### src/rtl/cdp_rdma_reg_group_ctrl.sv
// cdp_rdma_reg_group_ctrl: ping-pong op_en launch/retire control for the two CDP RDMA register groups.
// Optional per-layer active-cycle counter enabled by defining CDP_RDMA_PERF_CNT_EN.
module cdp_rdma_reg_group_ctrl #(
  parameter int PERF_W = 32
) (
  input  logic              nvdla_core_clk,
  input  logic              nvdla_core_rstn,
  input  logic              producer,
  input  logic              op_en_wr_en,
  input  logic              op_en_wr_data,
  input  logic              dp2reg_done,
  output logic              consumer,
  output logic [1:0]        status_0,
  output logic [1:0]        status_1,
  output logic              reg2dp_op_en,
  output logic              op_en_0,
  output logic              op_en_1,
  output logic [1:0]        done_intr,
  output logic              err_pulse,
  output logic [PERF_W-1:0] perf_active_cycles
);
  logic [1:0] op_en_q, op_en_d, done_intr_q, done_intr_d;
  logic       consumer_q, consumer_d, run_q, run_d, err_q, err_d;
  logic       wr1, done_v, retire_hit;
  always_comb begin
    wr1         = op_en_wr_en & op_en_wr_data;
    done_v      = dp2reg_done & run_q;
    retire_hit  = done_v & (producer == consumer_q);
    // clear the retiring group first so a colliding write-1 to it survives
    op_en_d     = (op_en_q & ~({1'b0, done_v} << consumer_q)) | ({1'b0, wr1} << producer);
    consumer_d  = consumer_q ^ done_v;
    run_d       = ~dp2reg_done & op_en_q[consumer_q];
    done_intr_d = {done_v & consumer_q, done_v & ~consumer_q};
    err_d       = (wr1 & op_en_q[producer] & ~retire_hit) | (dp2reg_done & ~run_q);
  end
  always_ff @(posedge nvdla_core_clk or negedge nvdla_core_rstn)
    if (!nvdla_core_rstn) begin
      op_en_q     <= '0;
      consumer_q  <= 1'b0;
      run_q       <= 1'b0;
      done_intr_q <= '0;
      err_q       <= 1'b0;
    end else begin
      op_en_q     <= op_en_d;
      consumer_q  <= consumer_d;
      run_q       <= run_d;
      done_intr_q <= done_intr_d;
      err_q       <= err_d;
    end
  assign consumer     = consumer_q;
  assign reg2dp_op_en = run_q;
  assign op_en_0      = op_en_q[0];
  assign op_en_1      = op_en_q[1];
  assign done_intr    = done_intr_q;
  assign err_pulse    = err_q;
  assign status_0     = !op_en_q[0] ? 2'd0 : (consumer_q ? 2'd2 : 2'd1);
  assign status_1     = !op_en_q[1] ? 2'd0 : (consumer_q ? 2'd1 : 2'd2);
`ifdef CDP_RDMA_PERF_CNT_EN
  logic [PERF_W-1:0] cnt_q, cnt_d, cnt_inc, perf_q, perf_d;
  always_comb begin
    cnt_inc = &cnt_q ? cnt_q : cnt_q + PERF_W'(1);
    cnt_d   = done_v ? '0 : (run_q ? cnt_inc : cnt_q);
    perf_d  = done_v ? cnt_inc : perf_q;
  end
  always_ff @(posedge nvdla_core_clk or negedge nvdla_core_rstn)
    if (!nvdla_core_rstn) begin
      cnt_q  <= '0;
      perf_q <= '0;
    end else begin
      cnt_q  <= cnt_d;
      perf_q <= perf_d;
    end
  assign perf_active_cycles = perf_q;
`else
  assign perf_active_cycles = '0;
`endif
endmodule

### config.mk
export PLATFORM = asap7
export DESIGN_NAME = cdp_rdma_reg_group_ctrl
export DESIGN_NICKNAME = d
export VERILOG_FILES = /design/src/rtl/cdp_rdma_reg_group_ctrl.sv
export SDC_FILE = /design/constraint.sdc
export NUM_CORES = 1
export LEC_CHECK = 0
export BUFFER_PORTS_ARGS = -buffer_cell BUFx2_ASAP7_75t_R
export CORE_MARGIN = 0.75
export CORE_UTILIZATION = 42
export CORNER = BC
export CTS_CLUSTER_DIAMETER = 50
export DETAILED_ROUTE_END_ITERATION = 10
export GPL_ROUTABILITY_DRIVEN = 0
export HOLD_SLACK_MARGIN = 6.0
export PLACE_DENSITY = 0.95
export SLEW_MARGIN = 20
export SYNTH_ARGS = -nofsm -noshare
export SYNTH_HDL_FRONTEND = slang
export SYNTH_SLANG_ARGS = --single-unit
### constraint.sdc
# times in ps, capacitances in fF
create_clock -name nvdla_core_clk -period 180 [get_ports nvdla_core_clk]
set_input_delay 9 -clock nvdla_core_clk [delete_from_list [all_inputs] [get_ports nvdla_core_clk]]
set_output_delay 9 -clock nvdla_core_clk [all_outputs]
set_load 0.5 [all_outputs]
# Word-level counts from Yosys, hierarchy flattened
# Cells that the tools add are included.
[word_totals] n_memories=0 mem_bits_rw=0 mem_bits_ro=0 word_cells=36 latchBits=0 ff_bits=7 inputBits=6
[op_classes] bitwise=18 muxes=8 n_reduce_logical=0 eq_ne=1 order_cmp=2 div=0 add_sub_neg=0 mul=0 n_shift=2
[op_table] cell="$and 1x1->1" count=9
[op_table] cell="$mux 2" count=4
[op_table] cell="$lt 1x2->1 const B" count=2
[op_table] cell="$mux 1" count=4
[op_table] cell="$not 1->1" count=4
[op_table] cell="$shl 1x1->2" count=2
[op_table] cell="$and 2x2->2" count=1
[op_table] cell="$not 2->2" count=1
[op_table] cell="$or 2x2->2" count=1
[op_table] cell="$eq 1x1->1" count=1
[op_table] cell="$or 1x1->1" count=1
[op_table] cell="$xor 1x1->1" count=1

# Depth between registers and ports, before layout
# Gate-level depths: netlist of the first run.
[logic_depth] word_depth=5 depth_mapped=4

# Least setup slack after synthesis of the first run
# Ideal clock, no wire load.
[synth_timing] kind="register to register" startpoint="register consumer_q (netlist: consumer)" endpoint="register err_q (netlist: err_pulse)" path_buffers=1 slack_ps=66.4 setup_ps=14.9 arrival_ps=98.7 stages_incl_launch_ff=5 synth_period_minus_slack_ps=113.6 path_cell_list="DFFASRHQNx1 BUFx6f XOR2x1 NAND2x1 AO32x1"
[synth_via] elab_chain_cells=5
[synth_lines] element="from (decl)" line="23" text="logic consumer_q, consumer_d, run_q, run_d, err_q, err_d;"
[synth_lines] element="from (signal assigned)" line="45" text="consumer_q <= consumer_d;"
[synth_lines] element="$eq 1x1->1" line="28" text="retire_hit = done_v & (producer == consumer_q);"
[synth_lines] element="$and 1x1->1" line="28"
[synth_lines] element="$not 1->1" line="34" text="err_d = (wr1 & op_en_q[producer] & ~retire_hit) | (dp2reg_done & ~run_q);"
[synth_lines] element="$and 1x1->1" line="34"
[synth_lines] element="$or 1x1->1" line="34"
[synth_lines] element="net err_d" line="23"
[synth_lines] element="to (signal assigned)" line="48" text="err_q <= err_d;"
[synth_lines] element="to (decl)" line="23"
# The timed path passes the listed nets, and every way through them passes these cells.

# Final worst setup path of the first run
[layout_timing] startpoint="register consumer_q (netlist: consumer)" endpoint="output port status_0[0]"
[layout_via] elab_chain_cells=2
[layout_lines] element="$mux 2 (2 in series)" line="56" text="assign status_0 = !op_en_q[0] ? 2'd0 : (consumer_q ? 2'd2 : 2'd1);"
[layout_lines] element="to (decl)" line="13" text="output logic [1:0] status_0,"
# Every way passes these cells.

==> results of run 1 <==
layout make-up:
cell class | count | area (sq um) | share of cell area
tie cells | 39 | 1.706 | 0.1794
multi-input cells | 17 | 1.735 | 0.1825
inverters | 9 | 0.4228 | 0.04448
well taps | 30 | 0.8748 | 0.09202
repair buffers | 25 | 1.823 | 0.1917
flip-flops and latches | 7 | 2.654 | 0.2791
clock buffers | 4 | 0.2916 | 0.03067
layer usage:
layer | routed length [um] | up-vias | part of all wire | global-route usage
M1 | - | 198 | - | -
M2 | 34 | 258 | 0.24 | 0.09505
M3 | 57 | 68 | 0.41 | 0.1075
M4 | 28 | 24 | 0.20 | 0.02443
M5 | 18 | 0 | 0.13 | 0.05821
M6 | 0 | 0 | 0 | 0
M7 | 0 | - | 0 | 0
where the power goes:
| group | internal [uW] | switching [uW] |
|---|---|---|
| registers | 85.3 | 28.6 |
| logic | 86.3 | 56.5 |
| clock network | 29.3 | 21.6 |
worst max path at each step:
stage / start / end / slack (ps) / depth (start not counted)
6_report: consumer / status_0[0] / 39 / 2
5_1_grt: consumer / status_0[0] / 33 / 2
4_1_cts: consumer / status_0[0] / 40 / 2
3_5_place_dp: consumer / err_pulse / 49 / 3
3_3_place_gp: consumer / err_pulse / 52 / 3
2_1_floorplan: consumer / err_pulse / 66 / 4
worst reg2reg max path, stage by stage, from the launching register on:
cell and delay (ps):
DFFASRHQNx1 63, OR3x1 34, AO32x1 24, BUFx2 13
state kept, by name, indices dropped and copies added (netlist names):
name / cells
consumer: 1
op_en_q: 2
reg2dp_op_en: 1
done_intr: 2
err_pulse: 1
through the flow:
step	hold WS, ps	cell area, sq um	util	setup slack [ps]	instances
4_1_cts	9.130	9.506	0.5645	39.63	131
5_1_grt	9.223	9.506	0.5645	33.31	131
6_report	9.717	9.506	0.5645	39.23	131
2_1_floorplan	-7.904	8.996	-	66.37	105
3_5_place_dp	14.31	8.558	0.5082	49.08	118
3_3_place_gp	14.33	8.558	0.5082	52.26	118
kinds of logic after synthesis:
| kind of cell | after synthesis | synth area share |
|---|---|---|
| AOI/OAI and AO/OA | 6 | 0.09289 |
| xor gates and xnor gates | 1 | 0.02372 |
| buffers and inverters | 42 | 0.3933 |
| DFF | 7 | 0.3597 |
| other | 2 | 0.01186 |
| and+or+nand+nor | 10 | 0.1186 |
placed cells by master, fill, tap and decap left out:
cell         Yosys  final
AND2x2           3      3
AND3x1           1      1
AO21x1           1      1
AO32x1           2      2
BUFx2           32     29
DFFASRHQNx1      7      7
INVx1            7      7
INVx2            2      2
NAND2x1          3      3
NOR2x1           2      2
OA211x2          1      1
OA21x2           1      1
OAI22x1          1      1
OR3x1            1      1
TIEHIx1          1      7
TIELOx1          1     32
XOR2x1           1      1
==> impl_metrics.toml, run 1 <==
[clock_tree]
cts_setup_buffers = 0
ctsResizeCount = 0
clk_pin_slew_ps = 11
clk_latency_ps = 27
cts_tree = "built"
cts.sinks = 7
cts_buffers = 3
cts-root-buf = "BUFx2"
clockBufferDepth = 2
cts_hold_buf = 9
h-tree-depth = 1

[routing]
drt_iter0_markers = 0
route.detailed.drc = 0
viasPerCell = 4.183
via_count = 548
antenna_left = 0
dr.pass1.iters = 1
wl_per_cell_um = 1.061
wl_um = 139

[layout]
drive_gt1_frac = 0.3564
final_net_count = 108
areaGrowthSynthToFinish_pct = 28.86
diodes = 0
fillCellCount = 103

[setup_path]
critical_path_class = "reg -> out"
path_cells = "AND2x2 > BUFx2"
crit_family = "flip-flops"
cp-end-kind = "output port"
cpPeakStageDelay_ps = 63
worstPathRequired_ps = 171
reg2reg_depth = 3
crit_fanout = 8
critPathLaunchType = "flip-flop"
cp_data_arrival_time_ps = 132
ff2ff_setup_slack_ps = 41
crit_buf_inv = 1
r2r_end = "op_en_q[1]"
worstReg2RegStart = "consumer"
cp_slowest_cell = "DFFASRHQNx1"

[die]
dieArea_sq_um = 32.39
start_util = 0.4381
rows = 15
ioPinCount = 49
die_h_um = 5.691
core-area_sq_um = 16.84
die_x_um = 5.691

[timing]
tightestPinTransition_ps = 56.74
slew_headroom = 0.8227
final-max-slew-violation-count = 0
setup_tns_ps = 0
setup_viol = 0
max_freq_ghz = 7.104
period_needed_ps = 140.8
finClkSkew_ps = 1.597
fin_crit_sh = 0.7820
hold_viol = 0
rsz0062_at_grt = "false"

[placed_design]
port_buffers = 16
dpl.hpwl_um = 114.3

[flow_run]
drv_cap = 0

[power]
power_density_mw_per_mm2 = 32360
finalPower_uw = 307.6
leakage_uw = 0.003680
ir_drop_uv = 6673

[synthesis]
synth_common_cells = "32 x BUFx2, 7 x DFFASRHQNx1, 7 x INVx1"
async_flop_share = 1.000
syn_area_per_cell_sq_um = 0.1085
ys_seq_area_frac = 0.3597
synth.top_cell.area_share = 0.3597
yosysUniqueCellTypes = 18
netlist_area_sq_um = 7.377
synth-seq-cells = 7
ys.flop_type = "DFFASRHQNx1"
yosysMostFrequentCell = "BUFx2"
synthTopCellsByArea = "DFFASRHQNx1 36%, BUFx2 32%, INVx1 4.2%"
yosysTopAreaCell = "DFFASRHQNx1"
ys_warn_count = 1
syn_inst = 68

[grt]
grt_first_pass_wirelength_um = 211
gr-usage-all-layers = 0.05703
grt-ovfl-total = 0
grt_pass1_vias = 529
grt_max_degree = 9

[worst_hold_path]
min_from = "op_en_wr_data"
hold_depth = 4
hp-class = "in -> reg"
min_to = "op_en_q[0]"

[outcome]
outcome = "finished, final reports clean"
Power figures use the tool's default switching activity.
==> run 2: changes to the inputs <==
Settings changed: ABC_AREA set to 1, CORE_UTILIZATION 42 to 41, PLACE_DENSITY 0.95 to 0.91.
Clock period 180 ps to 130 ps, I/O delays scaled along.
==> run 2 against run 1 <==
  * Die area up 10%
  * Critical endpoint unchanged
  * Worst hold slack lost 3.9 ps
  * Clock power is 38% higher
  * Synthesized area is 11% higher
  * Sequential power rose by 39%
==> impl_metrics.toml, run 2 <==
[die]
dieArea_sq_um = 35.69
ioPinCount = 49
start_util = 0.4291
rows = 16
core-area_sq_um = 19.13
die_x_um = 5.974
die_h_um = 5.974

[setup_path]
cp-end-kind = "output port"
crit_fanout = 5
reg2reg_depth = 6
ff2ff_setup_slack_ps = 2
worstPathRequired_ps = 124
cp_data_arrival_time_ps = 123
critPathLaunchType = "flip-flop"
critical_path_class = "reg -> out"

[synthesis]
synth_common_cells = "33 x BUFx2, 7 x DFFASRHQNx1, 7 x INVx1"
synth.top_cell.area_share = 0.3233
async_flop_share = 1.000
ys_seq_area_frac = 0.3233
yosysMostFrequentCell = "BUFx2"
yosysUniqueCellTypes = 17
synth-seq-cells = 7
ys.flop_type = "DFFASRHQNx1"
synthTopCellsByArea = "DFFASRHQNx1 32%, BUFx2 29%, OAI21x1 5.7%"
syn_area_per_cell_sq_um = 0.1109
netlist_area_sq_um = 8.209
syn_inst = 74
yosysTopAreaCell = "DFFASRHQNx1"
ys_warn_count = 1

[timing]
finClkSkew_ps = 1.877
max_freq_ghz = 7.717
final-max-slew-violation-count = 0
hold_viol = 0
tightestPinTransition_ps = 52.02
setup_ws_ps = 0.4223
fin_crit_sh = 0.9968
setup_viol = 0
slew_headroom = 0.8374
rsz0062_at_grt = "true"
whs_ps = 5.828
period_needed_ps = 129.6

[clock_tree]
cts_tree = "built"
clockBufferDepth = 2
cts_buffers = 3
cts.sinks = 7
h-tree-depth = 1
clk_pin_slew_ps = 12
cts-root-buf = "BUFx2"
clk_latency_ps = 27

[outcome]
outcome = "finished, final reports clean"

[routing]
drt_iter0_markers = 1
antenna_left = 0
wl_m2_um = 42
route.detailed.drc = 0
m4_length_um = 25
wl_um = 155
wl_per_cell_um = 1.084
m3_length_um = 73
via_count = 544
dr.pass1.iters = 2
viasPerCell = 3.804

[placed_design]
port_buffers = 16
dp_slack_ps = 15.17
dpl.hpwl_um = 119.7

[worst_hold_path]
hold_depth = 4
hp-class = "in -> reg"

[layout]
drive_gt1_frac = 0.3874
diodes = 0
areaGrowthSynthToFinish_pct = 32.68
mostFrequentLayoutCell = "TIELOx1"
fillCellCount = 133
layout_common_cells = "32 x TIELOx1, 24 x BUFx2, 9 x BUFx3"
final_net_count = 118

[grt]
grt_pass1_vias = 597
grt_max_degree = 8
gr-usage-all-layers = 0.05847
grt_first_pass_wirelength_um = 254
grt-ovfl-total = 0

[flow_run]
drv_cap = 0

[power]
ir_drop_uv = 12880
leakage_uw = 0.004587
power_density_mw_per_mm2 = 50090
## run 2: changes by cell type after synthesis, moves of 2 or more
cell     delta
OAI21x1     +4
INVx2       -2
NOR2x1      +3
NOR2x2      +3
NAND2x1     +2
AO32x1      -2
AND2x2      -2
## run 2: cells by family (layout without fill, tap and decap cells)
family	Yosys count	count (layout)	share of synthesized area
buffers and inverters	43	43	0.3748
and+or+nand+nor	15	15	0.1883
DFF	7	7	0.3233
AOI/OAI and AO/OA	6	6	0.08348
other	2	39	0.01066
xor gates and xnor gates	1	1	0.01954
## run 2: what timing repair did
item / in CTS / in global routing
hold buffers: 6 / 0
endpoints found under the hold margin: 12 / 0
setup endpoints to repair: 2 / 4
setup buffers: 3 / 4
gates resized for setup: 2 / 0
## run 2: path summary, 6_finish.rpt
path,from,endpoint
setup / recovery,consumer,status_0[0]
hold / removal,op_en_wr_en,err_pulse
setup reg to reg,consumer,err_pulse
hold reg to reg,reg2dp_op_en,err_pulse
max in group asynchronous,nvdla_core_rstn,op_en_q[0]
min in group asynchronous,nvdla_core_rstn,done_intr[0]
## run 2: worst max-delay path: stages, from the launching register on
cell and delay (ps):
DFFASRHQNx1 46, BUFx6f 20, INVx8 7, NOR2x2 7, BUFx3 15
## run 2: metrics by stage
step	power (uW)	instances	TNS (ps)	area, sq um	util
6_report	545.6	143	0	10.89	0.5694
5_1_grt	567.3	143	-7.851	10.89	0.5694
4_1_cts	507.6	139	0	10.54	0.5511
3_5_place_dp	401.3	126	0	9.521	0.4977
3_3_place_gp	397.1	126	0	9.521	0.4977
2_1_floorplan	342.8	111	0	9.827	-
## run 2: metal layers
layer  part of all wire  global-route usage
M5                0.084             0.04744
M6                    0                   0
M7                    0                   0
M2                 0.27             0.08584
M4                 0.16             0.03695
M3                 0.47              0.1189
## run 2: area by class of cell
class	count	area, sq um	share of cell area
tie	39	1.706	0.1566
tap	32	0.9331	0.08568
clock buffer	4	0.2916	0.02677
timing repair buffer	30	2.391	0.2195
inverter	9	0.5249	0.04819
sequential	7	2.654	0.2436
multi-input combinational	22	2.391	0.2195
## run 2: power breakdown
part           internal (uW)  switching (uW)  leakage [uW]
Combinational            180             138       0.00361
Sequential               118            39.4      0.000801
Clock                   40.5            29.5      0.000174
Total                    339             207       0.00459
==> run 3: changes to the inputs <==
Settings changed: PLACE_DENSITY 0.91 to 0.8.
==> run 3 against run 2 <==
  * Combinational power shrank 12%
  * Non-clock buffer count down 4
  * Critical endpoint unchanged
  * Die area did not move
  * Register-to-register slack improved by 5 ps
  * Largest power group unchanged
  * Maximum frequency grew 1.0%
  * Highest routed layer unchanged
  * Total power down 7.1%
==> impl_metrics.toml, run 3 (synthesized netlist as in run 2, its figures left out) <==
[routing]
antenna_left = 0
m4_length_um = 23
dr.pass1.iters = 1
wl_um = 135
wl_m2_um = 38
viasPerCell = 3.892
route.detailed.drc = 0
m3_length_um = 52
via_count = 541
drt_iter0_markers = 0
wl_per_cell_um = 0.9712

[setup_path]
worstReg2RegStart = "consumer"
cpPeakStageDelay_ps = 42
startpoint = "consumer"
path_cells = "BUFx6f > INVx8 > NOR2x2 > BUFx3"
cp-end-kind = "output port"
crit_buf_inv = 3
worstPathRequired_ps = 124
critical_path_class = "reg -> out"
cp_slowest_cell = "DFFASRHQNx1"
ff2ff_setup_slack_ps = 7
critPathLaunchType = "flip-flop"
endpoint = "status_0[0]"
cp.depth = 4
crit_fanout = 6
crit_family = "flip-flops"
r2r_end = "err_pulse"
reg2reg_depth = 6
cp_data_arrival_time_ps = 122

[clock_tree]
clockBufferDepth = 2
cts-root-buf = "BUFx2"
clk_latency_ps = 27
cts_buffers = 3
h-tree-depth = 1
cts.sinks = 7
cts_tree = "built"
clk_pin_slew_ps = 11

[layout]
drive_gt1_frac = 0.3645
layout_common_cells = "32 x TIELOx1, 24 x BUFx2, 7 x INVx1, 7 x DFFASRHQNx1, 7 x TIEHIx1"
final_net_count = 114
diodes = 0
areaGrowthSynthToFinish_pct = 28.41
mostFrequentLayoutCell = "TIELOx1"
fillCellCount = 113
stdcell_area_sq_um = 10.54

[grt]
grt-ovfl-total = 0
grt_max_degree = 8
grt_first_pass_wirelength_um = 205
gr-usage-all-layers = 0.04789
grt_pass1_vias = 560

[power]
clockPowerShare = 0.138
internal_power_uw = 311.3
power_frac_comb = 0.554
switching_power_uw = 195.3
p_seq_frac = 0.307
ir_drop_uv = 10550
p_sw_frac = 0.3856
leakage_uw = 0.004327
power_density_mw_per_mm2 = 48060

[die]
die_h_um = 5.974
rows = 16
ioPinCount = 49
die_x_um = 5.974
start_util = 0.4291
core-area_sq_um = 19.13
dieArea_sq_um = 35.69

[outcome]
outcome = "finished, final reports clean"

[worst_hold_path]
hp-class = "in -> reg"
hold_depth = 4

[timing]
tightestPinTransition_ps = 51.14
rsz0062_at_grt = "true"
fin_crit_sh = 0.9867
final-max-slew-violation-count = 0
max_freq_ghz = 7.796
setup_viol = 0
finClkSkew_ps = 1.419
setup_tns_ps = 0
slew_headroom = 0.8402
hold_viol = 0
period_needed_ps = 128.3

[placed_design]
port_buffers = 16
placed_area_sq_um = 9.462
dpl.hpwl_um = 112.5

[flow_run]
drv_cap = 0
## run 3: cell types whose count changed in the layout (fill, tap and decap cells not counted), sizes merged
cell,before,now
BUF,34,30
## run 3: worst min path at each step
stage	from	end	slack [ps]
final	op_en_wr_data	op_en_q[1]	6
after global routing	op_en_wr_data	op_en_q[0]	6
after CTS	op_en_wr_data	op_en_q[1]	6
after detailed placement	nvdla_core_rstn	reg2dp_op_en	12
after global placement	nvdla_core_rstn	err_pulse	12
after floorplan	nvdla_core_rstn	consumer	-10
## run 3: per-stage QoR
step	worst slack (ps)	cells	utilization	total power (uW)	hold slack, ps
after floorplan	21.19	111	-	342.8	-10.40
after global placement	17.44	126	0.4947	389.2	11.76
after detailed placement	17.36	126	0.4947	391.8	11.69
after CTS	0.6983	136	0.5358	476.4	6.433
after global routing	-3.819	139	0.5511	531.1	6.454
final	1.724	139	0.5511	506.6	6.369
## run 3: power by group through the flow
stage          clock, uW  combinational (uW)  sequential (uW)
6_report            70.1                 281              156
2_1_floorplan          0                 199              143
5_1_grt             74.7                 298              159
3_5_place_dp           0                 234              158
3_3_place_gp           0                 233              157
4_1_cts             70.8                 248              157
## run 3: area by class of cell
class,count,area (sq um),share of cell area
flip-flops and latches,7,2.654,0.2517
multi-input cells,22,2.391,0.2268
repair buffers,26,2.041,0.1936
tie cells,39,1.706,0.1618
well taps,32,0.9331,0.08852
inverters,9,0.5249,0.04979
clock buffers,4,0.2916,0.02766
## run 3: worst register-to-register path, delay by kind of cell, from the launching register on
family	cells	stage delay (ps)
compound gates	2	17
flops	1	42
simple gates	1	11
buf+inv	3	41
## run 3: timing repair
| item | 4_1_cts | 5_1_grt |
|---|---|---|
| endpoints found under the hold margin | 13 | 0 |
| hold buffers | 6 | 0 |
| setup buffers | 0 | 3 |
| endpoints found under the setup margin | 2 | 3 |
| resized for setup | 2 | 2 |
## run 3: routing by layer
metal,GRT usage,share of wire,up-vias
M5,0.05769,0.15,0
M6,0,0,0
M1,-,-,209
M2,0.06793,0.28,250
M7,0,0,-
M3,0.08240,0.39,55
M4,0.03448,0.17,27
